Note: the PDK is modified. The flow below ran on ASAP7 with modified .lib files, in which the cells' delays, pin capacitances and power were randomly rescaled. The results are therefore not those of the original ASAP7. The other PDK files (.lef, .gds, wire RC) are unchanged.

### src/rtl/hdlc_line_monitor.sv
// hdlc_line_monitor
// Watches CHANNELS independent bit-serial HDLC lines. For each line it finds
// flags, aborts and stuffed zeros, tracks frame sync, and counts destuffed
// bits to report the end of each frame, misaligned payloads and oversize
// frames. Error events from all lines are summed into one saturating counter.
//
// Parameters:
//   CHANNELS  - number of monitored lines
//   MAX_BYTES - largest legal payload in bytes
//   ERR_W     - width of ErrCnt
//
// Ports:
//   Clk         in   sole clock, posedge
//   Rst         in   synchronous active-high reset
//   BitEn       in   [CHANNELS] bit strobe; Line is sampled only when set
//   Line        in   [CHANNELS] serial data
//   FlagDetect  out  [CHANNELS] pulse: 01111110 received
//   AbortDetect out  [CHANNELS] pulse: seventh 1 after a 0
//   IdleDetect  out  [CHANNELS] pulse: every 15 ones while hunting
//   ZeroDetect  out  [CHANNELS] pulse: stuffed zero removed
//   EoF         out  [CHANNELS] pulse: closing flag of a frame
//   AlignErr    out  [CHANNELS] pulse with EoF: payload not whole bytes
//   ValidFrame  out  [CHANNELS] line is in FRAME
//   Overflow    out  [CHANNELS] sticky while the current frame is oversize
//   ErrCnt      out  [ERR_W]    saturating error count, all lines
//
// Build option: define HDLC_MON_IDLE_EN to enable IdleDetect; otherwise it is
// tied low and the ones-run counter only needs to reach 7.
//
// state | meaning
// HUNT  | no sync; waiting for a flag
// OPEN  | flag seen; fewer than 8 destuffed bits since it
// FRAME | 8 or more destuffed bits since the last flag; frame in progress

module hdlc_line_monitor #(
    parameter int CHANNELS  = 2,
    parameter int MAX_BYTES = 128,
    parameter int ERR_W     = 16
) (
    input  logic                Clk,
    input  logic                Rst,
    input  logic [CHANNELS-1:0] BitEn,
    input  logic [CHANNELS-1:0] Line,
    output logic [CHANNELS-1:0] FlagDetect,
    output logic [CHANNELS-1:0] AbortDetect,
    output logic [CHANNELS-1:0] IdleDetect,
    output logic [CHANNELS-1:0] ZeroDetect,
    output logic [CHANNELS-1:0] EoF,
    output logic [CHANNELS-1:0] AlignErr,
    output logic [CHANNELS-1:0] ValidFrame,
    output logic [CHANNELS-1:0] Overflow,
    output logic [ERR_W-1:0]    ErrCnt
);

    // The counter also holds the 8 bits of the closing flag, hence the +1 byte.
    localparam int              LIMIT     = (MAX_BYTES + 1) * 8;
    localparam int              CNT_W     = $clog2(LIMIT + 2);
    localparam logic [CNT_W-1:0] CNT_MAX   = '1;
    localparam logic [CNT_W-1:0] CNT_LIMIT = CNT_W'(LIMIT);
    localparam logic [CNT_W-1:0] CNT_OPEN  = CNT_W'(8);
`ifdef HDLC_MON_IDLE_EN
    localparam int              ONES_W    = 4;
`else
    localparam int              ONES_W    = 3;
`endif
    localparam logic [ONES_W-1:0] ONES_MAX = '1;
    localparam int              SUM_W     = $clog2(CHANNELS + 1);

    typedef enum logic [1:0] {
        HUNT  = 2'd0,
        OPEN  = 2'd1,
        FRAME = 2'd2
    } state_t;

    logic [CHANNELS-1:0] err_ev;

    for (genvar c = 0; c < CHANNELS; c++) begin : g_ch
        state_t            state;
        logic [7:0]        hist;
        logic [ONES_W-1:0] ones;
        logic [CNT_W-1:0]  cnt;
        logic              flag_q;
        logic              abort_q;
        logic              idle_q;
        logic              zero_q;
        logic              eof_q;
        logic              align_q;
        logic              ovf_q;

        logic [7:0]        hist_n;
        logic [CNT_W-1:0]  cnt_inc;
        logic              is_flag;
        logic              is_abort;
        logic              is_zero;
        logic              is_eof;
        logic              is_align;
        logic              is_idle;
        logic              ovf_set;

        always_comb begin
            hist_n   = {hist[6:0], Line[c]};
            is_flag  = BitEn[c] && (hist_n == 8'b0111_1110);
            is_abort = BitEn[c] && (hist_n == 8'b0111_1111);
            is_zero  = BitEn[c] && !Line[c] && (ones == ONES_W'(5)) && (state != HUNT);
            // Stuffed zeros are not counted; the count sticks at its maximum.
            cnt_inc  = (is_zero || (cnt == CNT_MAX)) ? cnt : cnt + CNT_W'(1);
            is_eof   = is_flag && (state == FRAME);
            // Count includes the closing flag, so payload alignment is cnt_inc mod 8.
            is_align = is_eof && (cnt_inc[2:0] != 3'b000);
            ovf_set  = BitEn[c] && (state == FRAME) && !is_flag && !is_abort
                       && (cnt_inc > CNT_LIMIT);
        end

`ifdef HDLC_MON_IDLE_EN
        // Runs modulo 15 so IdleDetect repeats on every further 15 ones.
        logic [3:0] idle_cnt;

        always_comb begin
            is_idle = BitEn[c] && Line[c] && (idle_cnt == 4'd14) && (state == HUNT);
        end

        always_ff @(posedge Clk) begin
            if (Rst) begin
                idle_cnt <= '0;
            end else if (BitEn[c]) begin
                if (!Line[c] || (idle_cnt == 4'd14)) begin
                    idle_cnt <= '0;
                end else begin
                    idle_cnt <= idle_cnt + 4'd1;
                end
            end
        end
`else
        assign is_idle = 1'b0;
`endif

        always_ff @(posedge Clk) begin
            if (Rst) begin
                state   <= HUNT;
                hist    <= '1;
                ones    <= '0;
                cnt     <= '0;
                flag_q  <= 1'b0;
                abort_q <= 1'b0;
                idle_q  <= 1'b0;
                zero_q  <= 1'b0;
                eof_q   <= 1'b0;
                align_q <= 1'b0;
                ovf_q   <= 1'b0;
            end else begin
                flag_q  <= is_flag;
                abort_q <= is_abort;
                idle_q  <= is_idle;
                zero_q  <= is_zero;
                eof_q   <= is_eof;
                align_q <= is_align;
                // Kept through the edge that leaves FRAME, dropped on the next one.
                ovf_q   <= (state == FRAME) && (ovf_q || ovf_set);

                if (BitEn[c]) begin
                    hist <= hist_n;
                    if (!Line[c]) begin
                        ones <= '0;
                    end else if (ones != ONES_MAX) begin
                        ones <= ones + ONES_W'(1);
                    end

                    case (state)
                        HUNT: begin
                            if (is_flag) begin
                                state <= OPEN;
                                cnt   <= '0;
                            end
                        end
                        OPEN: begin
                            if (is_abort) begin
                                state <= HUNT;
                                cnt   <= '0;
                            end else if (is_flag) begin
                                cnt   <= '0;
                            end else begin
                                cnt <= cnt_inc;
                                if (cnt_inc >= CNT_OPEN) begin
                                    state <= FRAME;
                                end
                            end
                        end
                        FRAME: begin
                            if (is_abort) begin
                                state <= HUNT;
                                cnt   <= '0;
                            end else if (is_flag) begin
                                state <= OPEN;
                                cnt   <= '0;
                            end else begin
                                cnt <= cnt_inc;
                            end
                        end
                        default: begin
                            state <= HUNT;
                            cnt   <= '0;
                        end
                    endcase
                end
            end
        end

        // At most one error event per line per bit: abort, flag and the
        // overflow set condition are mutually exclusive.
        assign err_ev[c] = (is_abort && (state == FRAME)) || (ovf_set && !ovf_q) || is_align;

        assign FlagDetect[c]  = flag_q;
        assign AbortDetect[c] = abort_q;
        assign IdleDetect[c]  = idle_q;
        assign ZeroDetect[c]  = zero_q;
        assign EoF[c]         = eof_q;
        assign AlignErr[c]    = align_q;
        assign ValidFrame[c]  = (state == FRAME);
        assign Overflow[c]    = ovf_q;
    end

    logic [SUM_W-1:0]       ev_sum;
    logic [ERR_W+SUM_W-1:0] err_ext;

    always_comb begin
        ev_sum = '0;
        for (int i = 0; i < CHANNELS; i++) begin
            ev_sum = ev_sum + SUM_W'(err_ev[i]);
        end
        err_ext = {{SUM_W{1'b0}}, ErrCnt} + {{ERR_W{1'b0}}, ev_sum};
    end

    always_ff @(posedge Clk) begin
        if (Rst) begin
            ErrCnt <= '0;
        end else if (err_ext[ERR_W+SUM_W-1:ERR_W] != '0) begin
            ErrCnt <= '1;
        end else begin
            ErrCnt <= err_ext[ERR_W-1:0];
        end
    end

endmodule

### config.mk
export PLATFORM = asap7
export DESIGN_NAME = hdlc_line_monitor
export DESIGN_NICKNAME = d
export VERILOG_FILES = /design/src/rtl/hdlc_line_monitor.sv
export SDC_FILE = /design/constraint.sdc
export NUM_CORES = 1
export LEC_CHECK = 0
export BUFFER_PORTS_ARGS = -buffer_cell BUFx2_ASAP7_75t_R
export CAP_MARGIN = 20
export CORE_MARGIN = 1
export CORE_UTILIZATION = 34
export CORNER = TC
export CTS_BUF_LIST = BUFx8_ASAP7_75t_R BUFx16f_ASAP7_75t_R
export DETAILED_ROUTE_END_ITERATION = 8
export GPL_ROUTABILITY_DRIVEN = 0
export HOLD_SLACK_MARGIN = 3.0
export MAX_ROUTING_LAYER = M5
export PLACE_DENSITY_LB_ADDON = 0.08
export SYNTH_ARGS = -nofsm -noshare
export SYNTH_HDL_FRONTEND = slang
export SYNTH_SLANG_ARGS = --single-unit
export TC_NLDM_LIB_FILES = /design/modified/asap7sc7p5t_AO_RVT_TT_nldm_211120.lib /design/modified/asap7sc7p5t_INVBUF_RVT_TT_nldm_220122.lib /design/modified/asap7sc7p5t_OA_RVT_TT_nldm_211120.lib /design/modified/asap7sc7p5t_SIMPLE_RVT_TT_nldm_211120.lib /design/modified/asap7sc7p5t_SEQ_RVT_TT_nldm_220123.lib
### constraint.sdc
# times in ps, capacitances in fF
create_clock -name Clk -period 860 [get_ports Clk]
set_input_delay 215 -clock Clk [delete_from_list [all_inputs] [get_ports Clk]]
set_output_delay 215 -clock Clk [all_outputs]
set_load 1 [all_outputs]
### asap7_excerpts/config.mk
# Some lines of asap7/config.mk
# A value set with ?= is a default, which the design's own settings replace.
export DONT_USE_CELLS          = *x1p*_ASAP7* *xp*_ASAP7*
export DONT_USE_CELLS          += SDF* ICG*
export MIN_ROUTING_LAYER       ?= M2
export MIN_CLK_ROUTING_LAYER   ?= M4
export MAX_ROUTING_LAYER       ?= M7
### asap7_excerpts/tech.lef
# Some lines of asap7/lef/asap7_tech_1x_201209.lef
LAYER M2
  TYPE ROUTING ;
  DIRECTION HORIZONTAL ;
  WIDTH 0.018 ;
  PITCH 0.045 0.036 ;
END M2
LAYER M3
  TYPE ROUTING ;
  DIRECTION VERTICAL ;
  PITCH 0.036 ;
  WIDTH 0.018 ;
END M3
LAYER M4
  TYPE ROUTING ;
  DIRECTION HORIZONTAL ;
  PITCH 0.048 ;
  WIDTH 0.024 ;
END M4
LAYER M5
  TYPE ROUTING ;
  DIRECTION VERTICAL ;
  PITCH 0.048 ;
  WIDTH 0.024 ;
END M5
LAYER M6
  TYPE ROUTING ;
  DIRECTION HORIZONTAL ;
  PITCH 0.064 ;
  WIDTH 0.032 ;
END M6
LAYER M7
  TYPE ROUTING ;
  DIRECTION VERTICAL ;
  PITCH 0.064 ;
  WIDTH 0.032 ;
  TYPE ROUTING ;
  DIRECTION VERTICAL ;
END M7
# Some lines of asap7/lef/asap7sc7p5t_28_R_1x_220121a.lef
SITE asap7sc7p5t
  CLASS CORE ;
  SIZE 0.054 BY 0.270 ;
END asap7sc7p5t
### asap7_excerpts/setRC.tcl
# Some lines of asap7/setRC.tcl
# Resistance in kohm and capacitance in fF, per um of wire. Final timing uses extracted values instead.
set_layer_rc -layer M2 -resistance 4.62311E-02 -capacitance 1.84542E-01
set_layer_rc -layer M3 -resistance 3.63251E-02 -capacitance 1.53955E-01
set_layer_rc -layer M4 -resistance 2.03083E-02 -capacitance 1.89434E-01
set_layer_rc -layer M5 -resistance 1.93005E-02 -capacitance 1.71593E-01
set_layer_rc -layer M6 -resistance 1.18619E-02 -capacitance 1.76146E-01
set_layer_rc -layer M7 -resistance 1.25311E-02 -capacitance 1.47030E-01
set_wire_rc -signal -resistance 3.23151E-02 -capacitance 1.73323E-01
set_wire_rc -clock -resistance 5.13971E-02 -capacitance 1.44549E-01
### asap7_excerpts/modified/cells.lib
/* modified .lib (not the original values) */
/* An excerpt, not the whole library; the values are the modified ones that the flow read. Cells:
   for some kinds of gate, the type with the most instances after synthesis. Some cells of the worst
   setup path after layout are included. Some of that path's arcs have their delay table, with only
   the index points near the path's slews and loads. Of an arc's conditions, only those that set its
   delay on the path are kept. Further tables are examples, with their first few index points only.
   Units and nominal conditions, the same in each file, are given once. Other cells, attributes and
   tables are omitted. */
/* /design/modified/asap7sc7p5t_AO_RVT_TT_nldm_211120.lib (modified) */
library (asap7sc7p5t_AO_RVT_TT_nldm_211120) {
  delay_model : table_lookup;
  capacitive_load_unit (1,ff);
  leakage_power_unit : "1pW";
  time_unit : "1ps";
  voltage_unit : "1V";
  nom_voltage : 0.7;
  lu_table_template (delay_template_7x7_x1) {
    variable_1 : input_net_transition;
    variable_2 : total_output_net_capacitance;
  }
  power_lut_template (power_template_7x7_x1) {
    variable_1 : input_transition_time;
    variable_2 : total_output_net_capacitance;
  }
  cell (AO21x1_ASAP7_75t_R) {
    area : 0.08748;
    leakage_power () {
      value : 222.039;
    }
    pin (Y) {
      direction : output;
      function : "(A1 * A2) + (B)";
      internal_power () {
        related_pin : "B";
        when : "(!A1 * !A2)";
        rise_power (power_template_7x7_x1) {
          index_1 ("5, 10");
          index_2 ("0.72, 1.44");
          values ( \
            "0.0919755, 0.0956647", \
            "0.0881899, 0.0916707" \
          );
        }
      }
    }
    pin (A1) {
      direction : input;
      capacitance : 0.611627;
    }
    pin (A2) {
      direction : input;
      capacitance : 0.627022;
    }
    pin (B) {
      direction : input;
      capacitance : 0.627811;
    }
  }
  cell (AOI21x1_ASAP7_75t_R) {
    area : 0.11664;
    pin (Y) {
      direction : output;
      function : "(!A1 * !B) + (!A2 * !B)";
      timing () {
        related_pin : "A2";
        timing_sense : negative_unate;
        timing_type : combinational;
        cell_rise (delay_template_7x7_x1) {
          index_1 ("20, 40, 80");
          index_2 ("0.36, 0.72");
          values ( \
            "13.8407, 15.6691", \
            "17.3985, 19.6208", \
            "22.2494, 25.2216" \
          );
        }
      }
    }
    pin (A1) {
      direction : input;
      capacitance : 1.22377;
    }
    pin (A2) {
      direction : input;
      capacitance : 1.05962;
    }
    pin (B) {
      direction : input;
      capacitance : 1.24781;
    }
  }
}
/* /design/modified/asap7sc7p5t_INVBUF_RVT_TT_nldm_220122.lib (modified) */
library (asap7sc7p5t_INVBUF_RVT_TT_nldm_211120) {
  lu_table_template (delay_template_7x7_x1) {
    variable_1 : input_net_transition;
    variable_2 : total_output_net_capacitance;
  }
  power_lut_template (power_template_7x7_x1) {
    variable_1 : input_transition_time;
    variable_2 : total_output_net_capacitance;
  }
  cell (BUFx2_ASAP7_75t_R) {
    area : 0.0729;
    leakage_power () {
      value : 271.488;
    }
    pin (Y) {
      direction : output;
      function : "A";
      timing () {
        related_pin : "A";
        timing_sense : positive_unate;
        timing_type : combinational;
        cell_fall (delay_template_7x7_x1) {
          index_1 ("5, 10, 20");
          index_2 ("1.44, 2.88, 5.76");
          values ( \
            "17.5455, 20.4418, 25.4415", \
            "19.1466, 22.0635, 27.0637", \
            "22.6426, 25.4781, 30.4147" \
          );
        }
      }
      internal_power () {
        related_pin : "A";
        rise_power (power_template_7x7_x1) {
          index_1 ("5, 10, 20");
          index_2 ("1.44, 2.88, 5.76");
          values ( \
            "0.217241, 0.22763, 0.237011", \
            "0.212685, 0.222211, 0.232835", \
            "0.203201, 0.209282, 0.216104" \
          );
        }
      }
    }
    pin (A) {
      direction : input;
      capacitance : 0.400709;
    }
  }
  cell (INVx1_ASAP7_75t_R) {
    area : 0.04374;
    leakage_power () {
      value : 72.1339;
    }
    pin (Y) {
      direction : output;
      function : "!A";
      timing () {
        related_pin : "A";
        timing_sense : negative_unate;
        timing_type : combinational;
        cell_fall (delay_template_7x7_x1) {
          index_1 ("40, 80");
          index_2 ("0.72, 1.44, 2.88");
          values ( \
            "13.0036, 17.4661, 24.0915", \
            "17.0104, 23.2435, 32.5327" \
          );
        }
      }
    }
    pin (A) {
      direction : input;
      capacitance : 0.471145;
    }
  }
}
/* /design/modified/asap7sc7p5t_OA_RVT_TT_nldm_211120.lib (modified) */
library (asap7sc7p5t_OA_RVT_TT_nldm_211120) {
  lu_table_template (delay_template_7x7_x1) {
    variable_1 : input_net_transition;
    variable_2 : total_output_net_capacitance;
  }
  cell (OA21x2_ASAP7_75t_R) {
    area : 0.10206;
    leakage_power () {
      value : 455.224;
    }
    pin (Y) {
      direction : output;
      function : "(A1 * B) + (A2 * B)";
    }
    pin (A1) {
      direction : input;
      capacitance : 0.621246;
    }
    pin (A2) {
      direction : input;
      capacitance : 0.655078;
    }
    pin (B) {
      direction : input;
      capacitance : 0.641372;
    }
  }
  cell (OA22x2_ASAP7_75t_R) {
    area : 0.1458;
    pin (Y) {
      direction : output;
      function : "(A1 * B1) + (A1 * B2) + (A2 * B1) + (A2 * B2)";
      timing () {
        related_pin : "A2";
        timing_sense : positive_unate;
        timing_type : combinational;
        when : "(!A1 * B1 * !B2)";
        cell_fall (delay_template_7x7_x1) {
          index_1 ("10, 20, 40");
          index_2 ("1.44, 2.88, 5.76");
          values ( \
            "29.1542, 33.2406, 39.8931", \
            "32.7316, 36.8051, 43.486", \
            "39.5209, 43.6305, 50.3142" \
          );
        }
      }
    }
    pin (A1) {
      direction : input;
      capacitance : 0.612903;
    }
    pin (A2) {
      direction : input;
      capacitance : 0.656167;
    }
    pin (B1) {
      direction : input;
      capacitance : 0.56017;
    }
    pin (B2) {
      direction : input;
      capacitance : 0.621218;
    }
  }
}
/* /design/modified/asap7sc7p5t_SIMPLE_RVT_TT_nldm_211120.lib (modified) */
library (asap7sc7p5t_SIMPLE_RVT_TT_nldm_211120) {
  lu_table_template (delay_template_7x7_x1) {
    variable_1 : input_net_transition;
    variable_2 : total_output_net_capacitance;
  }
  cell (AND2x2_ASAP7_75t_R) {
    area : 0.08748;
    leakage_power () {
      value : 278.602;
    }
    pin (Y) {
      direction : output;
      function : "(A * B)";
    }
    pin (A) {
      direction : input;
      capacitance : 0.45916;
    }
    pin (B) {
      direction : input;
      capacitance : 0.500006;
    }
  }
  cell (AND4x1_ASAP7_75t_R) {
    area : 0.10206;
    pin (Y) {
      direction : output;
      function : "(A * B * C * D)";
      timing () {
        related_pin : "A";
        timing_sense : positive_unate;
        timing_type : combinational;
        cell_rise (delay_template_7x7_x1) {
          index_1 ("10, 20, 40");
          index_2 ("5.76, 11.52, 23.04");
          values ( \
            "50.4202, 73.3161, 118.426", \
            "53.0083, 75.9179, 121.008", \
            "58.2544, 81.1933, 126.288" \
          );
        }
      }
    }
    pin (A) {
      direction : input;
      capacitance : 0.564889;
    }
    pin (B) {
      direction : input;
      capacitance : 0.524895;
    }
    pin (C) {
      direction : input;
      capacitance : 0.521839;
    }
    pin (D) {
      direction : input;
      capacitance : 0.53939;
    }
  }
  cell (FAx1_ASAP7_75t_R) {
    area : 0.20412;
    leakage_power () {
      value : 454.084;
    }
    pin (CON) {
      direction : output;
      function : "(!A * !B) + (!A * !CI) + (!B * !CI)";
      timing () {
        related_pin : "B";
        timing_sense : negative_unate;
        timing_type : combinational;
        when : "(!A * CI)";
        cell_rise (delay_template_7x7_x1) {
          index_1 ("10, 20");
          index_2 ("0.72, 1.44, 2.88");
          values ( \
            "18.5071, 23.4061, 32.9995", \
            "21.1438, 26.0889, 35.6879" \
          );
        }
      }
    }
    pin (SN) {
      direction : output;
      function : "(A * B * !CI) + (A * !B * CI) + (!A * B * CI) + (!A * !B * !CI)";
    }
    pin (A) {
      direction : input;
      capacitance : 1.40676;
    }
    pin (B) {
      direction : input;
      capacitance : 1.53747;
    }
    pin (CI) {
      direction : input;
      capacitance : 1.15073;
    }
  }
  cell (NAND2x1_ASAP7_75t_R) {
    area : 0.08748;
    leakage_power () {
      value : 180.646;
    }
    pin (Y) {
      direction : output;
      function : "(!A) + (!B)";
      timing () {
        related_pin : "A";
        timing_sense : negative_unate;
        timing_type : combinational;
        cell_rise (delay_template_7x7_x1) {
          index_1 ("5, 10");
          index_2 ("0.72, 1.44, 2.88");
          values ( \
            "7.78283, 10.006, 14.3421", \
            "9.06937, 11.3655, 15.6871" \
          );
        }
      }
    }
    pin (A) {
      direction : input;
      capacitance : 1.0892;
    }
    pin (B) {
      direction : input;
      capacitance : 1.08936;
    }
  }
  cell (NOR2x1_ASAP7_75t_R) {
    area : 0.08748;
    leakage_power () {
      value : 170.691;
    }
    pin (Y) {
      direction : output;
      function : "(!A * !B)";
    }
    pin (A) {
      direction : input;
      capacitance : 0.811102;
    }
    pin (B) {
      direction : input;
      capacitance : 0.823916;
    }
  }
  cell (NOR2x2_ASAP7_75t_R) {
    area : 0.1458;
    pin (Y) {
      direction : output;
      function : "(!A * !B)";
      timing () {
        related_pin : "B";
        timing_sense : negative_unate;
        timing_type : combinational;
        cell_fall (delay_template_7x7_x1) {
          index_1 ("80, 160");
          index_2 ("2.88, 5.76");
          values ( \
            "28.4973, 38.4593", \
            "38.2065, 51.7684" \
          );
        }
      }
    }
    pin (A) {
      direction : input;
      capacitance : 1.56394;
    }
    pin (B) {
      direction : input;
      capacitance : 1.66117;
    }
  }
  cell (OR3x1_ASAP7_75t_R) {
    area : 0.08748;
    leakage_power () {
      value : 205.476;
    }
    pin (Y) {
      direction : output;
      function : "(A) + (B) + (C)";
      timing () {
        related_pin : "C";
        timing_sense : positive_unate;
        timing_type : combinational;
        cell_fall (delay_template_7x7_x1) {
          index_1 ("5, 10, 20");
          index_2 ("2.88, 5.76");
          values ( \
            "28.8575, 36.7829", \
            "29.7382, 37.6403", \
            "31.3235, 39.2514" \
          );
        }
      }
    }
    pin (A) {
      direction : input;
      capacitance : 0.449547;
    }
    pin (B) {
      direction : input;
      capacitance : 0.420327;
    }
    pin (C) {
      direction : input;
      capacitance : 0.420544;
    }
  }
  cell (TIELOx1_ASAP7_75t_R) {
    area : 0.04374;
    leakage_power () {
      value : 3.50985;
    }
    pin (L) {
      direction : output;
      function : "0";
    }
  }
  cell (XNOR2x2_ASAP7_75t_R) {
    area : 0.16038;
    leakage_power () {
      value : 387.921;
    }
    pin (Y) {
      direction : output;
      function : "(A * B) + (!A * !B)";
      timing () {
        related_pin : "A";
        timing_sense : positive_unate;
        timing_type : combinational;
        when : "B";
        cell_rise (delay_template_7x7_x1) {
          index_1 ("5, 10");
          index_2 ("1.44, 2.88, 5.76");
          values ( \
            "22.1207, 25.8538, 32.2649", \
            "23.287, 27.0197, 33.432" \
          );
        }
      }
    }
    pin (A) {
      direction : input;
      capacitance : 0.710038;
    }
    pin (B) {
      direction : input;
      capacitance : 0.686454;
    }
  }
}
/* /design/modified/asap7sc7p5t_SEQ_RVT_TT_nldm_220123.lib (modified) */
library (asap7sc7p5t_SEQ_RVT_TT_nldm_220123) {
  lu_table_template (delay_template_7x7) {
    variable_1 : input_net_transition;
    variable_2 : total_output_net_capacitance;
  }
  power_lut_template (passive_power_template_7x1) {
    variable_1 : input_transition_time;
  }
  cell (DFFHQNx1_ASAP7_75t_R) {
    area : 0.2916;
    leakage_power () {
      value : 397.445;
    }
    pin (QN) {
      direction : output;
      function : "IQN";
      timing () {
        related_pin : "CLK";
        timing_sense : non_unate;
        timing_type : rising_edge;
        cell_rise (delay_template_7x7) {
          index_1 ("5, 10");
          index_2 ("0.72, 1.44, 2.88");
          values ( \
            "52.9807, 58.4871, 67.4552", \
            "54.9308, 60.4434, 69.4134" \
          );
        }
      }
    }
    pin (CLK) {
      direction : input;
      capacitance : 0.474736;
      internal_power () {
        when : "(!D * !QN)";
        fall_power (passive_power_template_7x1) {
          index_1 ("5, 10");
          values ( \
            "0.59679, 0.593221" \
          );
        }
      }
    }
    pin (D) {
      direction : input;
      capacitance : 0.558822;
    }
    ff (IQN,IQNN) {
      clocked_on : "CLK";
      next_state : "!D";
    }
  }
}
Results with the modified .lib:
Use of the excerpt's cells after synthesis

Cells by type:

| cell type        | count | area (sq um) |
|---|---|---|
| DFFHQNx1         | 74    | 21.578 |
| INVx1            | 67    | 2.931 |
| BUFx2            | 44    | 3.208 |
| AO21x1           | 38    | 3.324 |
| NAND2x1          | 34    | 2.974 |
| OR3x1            | 34    | 2.974 |
| AND2x2           | 28    | 2.449 |
| AOI21x1          | 25    | 2.916 |
| NOR2x1           | 24    | 2.100 |
| OA21x2           | 21    | 2.143 |
| XNOR2x2          | 12    | 1.925 |
| AND4x1           | 7     | 0.714 |
| FAx1             | 1     | 0.204 |
| NOR2x2           | 1     | 0.146 |
| OA22x2           | 1     | 0.146 |
| TIELOx1          | 1     | 0.044 |
| other types (21) | 105   | 12.699 |
| total            | 517   | 62.475 |

Cell delays on the worst setup path of the routed design

With extracted wires. A load is pins plus wire; the timer also models wire resistance, so a delay can differ from the table's value at that load.

Kind: input to register
Input arrival: 215.0 ps

Arcs:

| cell type | arc    | edges      | wire delay to the input (ps) | input transition (ps) | fanout | load capacitance (fF) | cell delay (ps) | output arrival (ps) |
|---|---|---|---|---|---|---|---|---|
| BUFx2     | A->Y   | fall->fall | 0.1                          | 0.2                   | 5      | 3.55                  | 19.9            | 235.0 |
| INVx1     | A->Y   | fall->rise | 0.2                          | 16.2                  | 4      | 3.17                  | 20.3            | 255.5 |
| AND4x1    | A->Y   | rise->rise | 0.1                          | 31.2                  | 11     | 10.58                 | 72.8            | 328.4 |
| NOR2x2    | B->Y   | rise->fall | 4.4                          | 105.2                 | 4      | 3.54                  | 34.0            | 366.8 |
| AO32x1    | B1->Y  | fall->fall | 0.4                          | 38.0                  | 2      | 1.85                  | 48.1            | 415.2 |
| OA211x2   | C->Y   | fall->fall | 0.2                          | 22.2                  | 1      | 0.67                  | 45.7            | 461.1 |
| OR5x1     | C->Y   | fall->fall | 0.1                          | 14.3                  | 2      | 1.97                  | 40.1            | 501.2 |
| OA22x2    | A2->Y  | fall->fall | 0.2                          | 20.8                  | 1      | 1.72                  | 33.7            | 535.2 |
| FAx1      | B->CON | fall->rise | 0.2                          | 14.6                  | 3      | 2.00                  | 28.3            | 563.7 |
| INVx1     | A->Y   | rise->fall | 0.1                          | 46.5                  | 2      | 0.85                  | 14.5            | 578.3 |
| OR5x1     | D->Y   | fall->fall | 0.0                          | 15.9                  | 4      | 2.89                  | 45.2            | 623.5 |
| OR5x1     | E->Y   | fall->fall | 0.3                          | 25.0                  | 2      | 1.35                  | 40.9            | 664.7 |
| OR2x2     | B->Y   | fall->fall | 0.1                          | 16.3                  | 4      | 2.86                  | 22.6            | 687.5 |
| OR3x1     | C->Y   | fall->fall | 0.2                          | 12.7                  | 5      | 3.63                  | 31.9            | 719.5 |
| OR2x2     | A->Y   | fall->fall | 0.2                          | 25.6                  | 12     | 16.24                 | 40.2            | 759.9 |
| AOI21x1   | A2->Y  | fall->rise | 3.8                          | 52.7                  | 1      | 0.62                  | 20.7            | 784.4 |

Data arrival time: 784.4 ps
Required time: 887.4 ps
Setup slack: 103.1 ps

Results with the modified .lib:
==> reports/metrics.cfg <==
[sta]
setup_viol = 0
period_minus_slack_ps = 757
slew_headroom = 0.359
setup_tns_ps = 0
fin_skew_ps = 2.39
hold_viol = 0
clock.fmax_ghz = 1.32
period_share = 0.880
rsz0062_at_grt = no
slew_viol_final = 0
worst_pin_slew_ps = 205

[clocking]
cts_setup_buffers = 0
numCtsBuffers = 9
clk_latency_ps = 49
cts_max_path_buffers = 2
htreeDepth = 3
cts_tree = built
post_cts_resized = 0
clk_pin_slew_ps = 16
hold_buffers = 0
cts_sinks = 74
cts-root-buf = BUFx8

[cells_and_area]
nNetsFinal = 525
syn_to_final_growth_pct = 7.24
final_area_um2 = 67.0
drive_gt1_frac = 0.291
final_util = 0.375
antenna_cells = 0

[worst_setup_path]
reg2reg_to = ErrCnt[0]$_SDFF_PP0_
cp-startpoint = Line[0]
cpPeakStageDelay_ps = 73
crit_path_frequent_cell = OR5x1
crit_slowest_cell = AND4x1
worst-path-stages = 16
crit_path_start_kind = input pin
r2r_slack_ps = 199
critical_path_buf_inv_count = 3
path_class = input pin to flip-flop
crit_required_ps = 887
worstPathCellList = BUFx2, INVx1, AND4x1, NOR2x2, AO32x1, OA211x2, OR5x1, OA22x2, FAx1, INVx1, OR5x1, OR5x1, OR2x2, OR3x1, OR2x2, AOI21x1
crit_arrival_ps = 784
r2r_start = g_ch[0].cnt[0]$_SDFFE_PP0P_
crit_family = simple AND/OR/NAND/NOR gates
cp_max_fo = 12
cp-endpoint = ErrCnt[0]$_SDFF_PP0_
endpoint_kind = flip-flop
reg2reg_depth = 15

[pwr]
internal_power_uw = 158
power.combinational.fraction = 0.048
seqPwrFrac = 0.524
clkPwrFrac = 0.428
sw_frac_of_total = 0.233
p_sw_uw = 48.0
finalPower_uw = 206
power_density_mw_per_mm2 = 3080
p_leak_nw = 123
max-vdd-ir-drop_mv = 1.18

[yosys]
yosysUniqueCellTypes = 37
synth_seq_cells = 74
synth_area_per_cell_um2 = 0.121
ys.flop_type = DFFHQNx1
syn_area_um2 = 62.5
synthCells = 517
ys.warnings.count = 1
async_reset_ff_frac = 0
ys_seq_area_frac = 0.345

[floorplanning]
rows = 49
start_util = 0.350
pin_count = 38
dieArea_um2 = 242
die_w_um = 15.6
coreArea_um2 = 179
fp.dieH_um = 15.6

[hold_path]
hold_path.class = flip-flop to flip-flop
min_path_cells = 1

[run_status]
status = finished clean

[drt]
drt_pass1_iterations = 3
routed_wl_mm = 1.15
vias_per_cell = 6.63
drt_iter0_markers = 90
drtAntennaViolNets = 0
drc = 0
wl_per_cell_um = 1.85
vias = 4120

[grt]
grt_pass1_wl_mm = 1.87
grt_max_degree = 35
track_usage = 0.0772
overflow = 0
grt_pass1_vias = 3860

[placed_design]
postPlaceCellArea_um2 = 64.4
port_buffers = 35
place_hpwl_um = 798

[flow_run]
maxCapViolCount = 0

==> power by group through the flow <==
stage | logic, mW | registers [mW] | clock network, mW
after floorplan | 0.00959 | 0.111 | 0
after global placement | 0.0100 | 0.112 | 0
after detailed placement | 0.00998 | 0.112 | 0
after CTS | 0.0100 | 0.108 | 0.0905
after global routing | 0.0106 | 0.108 | 0.0931
final | 0.00987 | 0.108 | 0.0883
==> placed cells by master, fill, tap and decap left out, drive strengths merged, types with 3 or more instances in the layout <==
cell type / n
OR3: 34
AND2: 28
NOR2: 25
OA211: 16
NAND2: 34
OR5: 6
BUF: 47
OA21: 21
AND4: 7
AND3: 14
OR2: 12
AOI21: 25
DFFHQN: 74
AOI211: 5
XNOR2: 12
INV: 72
NOR3: 7
OR4: 14
AO21: 38
AO32: 3
OAI21: 10
==> per-layer routing <==
layer | track usage | routed length (um) | up-vias
M7 | - | 0 | -
M6 | - | 0 | 0
M5 | 0.0136 | 24 | 0
M4 | 0.0221 | 55 | 28
M3 | 0.115 | 544 | 128
M2 | 0.139 | 522 | 2241
M1 | - | - | 1723
==> area by class of cell <==
class                   instances  area, um^2
flip-flops and latches         74        21.6
multi-input cells             326        34.1
repair buffers                 38        2.81
fillers                       901         112
clock inverters                 7        1.05
tie cells                       2      0.0875
well taps                      98        2.86
inverters                      67        2.93
clock buffers                   9        1.57
==> registers in the layout, indices dropped and copies added, names as in the netlist <==
name and flops:
g_ch.ovf_q 2, g_ch.ones 6, g_ch.state 4, g_ch.cnt 22, ErrCnt 16, g_ch.zero_q 2
g_ch.flag_q 2, g_ch.align_q 2, g_ch.abort_q 2, g_ch.eof_q 2, g_ch.hist 14
==> synthesized netlist by cell type (3+ instances only) <==
cell type	instances	area [um^2]
AND2x2	28	2.45
NOR2x1	24	2.10
OR5x1	6	0.700
NOR3x1	6	0.962
AND4x1	7	0.714
AO32x1	3	0.350
BUFx6f	3	0.437
OR3x1	34	2.97
BUFx2	44	3.21
OR4x1	13	1.33
AND3x1	14	1.22
OA21x2	21	2.14
NAND2x1	34	2.97
DFFHQNx1	74	21.6
OAI21x1	10	1.17
AO21x1	38	3.32
AOI21x1	25	2.92
INVx1	67	2.93
OR2x2	12	1.05
OA211x2	16	1.87
AOI211x1	5	0.875
XNOR2x2	12	1.92
==> cell families after synthesis <==
| family | Yosys count | share of synthesized area |
|---|---|---|
| AO/OA/AOI/OAI | 128 | 0.230 |
| XOR/XNOR | 13 | 0.0334 |
| adder cells (fa/ha/maj) | 1 | 0.00327 |
| buffers and inverters | 116 | 0.108 |
| flip-flops | 74 | 0.345 |
| other | 1 | 0.000700 |
| AND/OR/NAND/NOR | 184 | 0.279 |
==> stage by stage <==
step / cells / hold WS (ps) / setup slack [ps]
global placement: 605 / 60.3 / 64.6
floorplan: 518 / 58.4 / 95.6
finish: 621 / 59.7 / 103
detailed placement: 605 / 60.3 / 59.4
CTS: 621 / 60.4 / 104
global route: 621 / 63.9 / 81.5
==> worst min-delay path by stage <==
stage	from	end
floorplan	g_ch[0].ovf_q$_SDFF_PP0_	g_ch[0].ovf_q$_SDFF_PP0_
global placement	g_ch[0].ovf_q$_SDFF_PP0_	g_ch[0].ovf_q$_SDFF_PP0_
detailed placement	g_ch[0].ovf_q$_SDFF_PP0_	g_ch[0].ovf_q$_SDFF_PP0_
CTS	g_ch[0].ovf_q$_SDFF_PP0_	g_ch[0].ovf_q$_SDFF_PP0_
global route	g_ch[0].ovf_q$_SDFF_PP0_	g_ch[0].ovf_q$_SDFF_PP0_
finish	g_ch[0].ovf_q$_SDFF_PP0_	g_ch[0].ovf_q$_SDFF_PP0_
(Power assumes the default switching activity.)
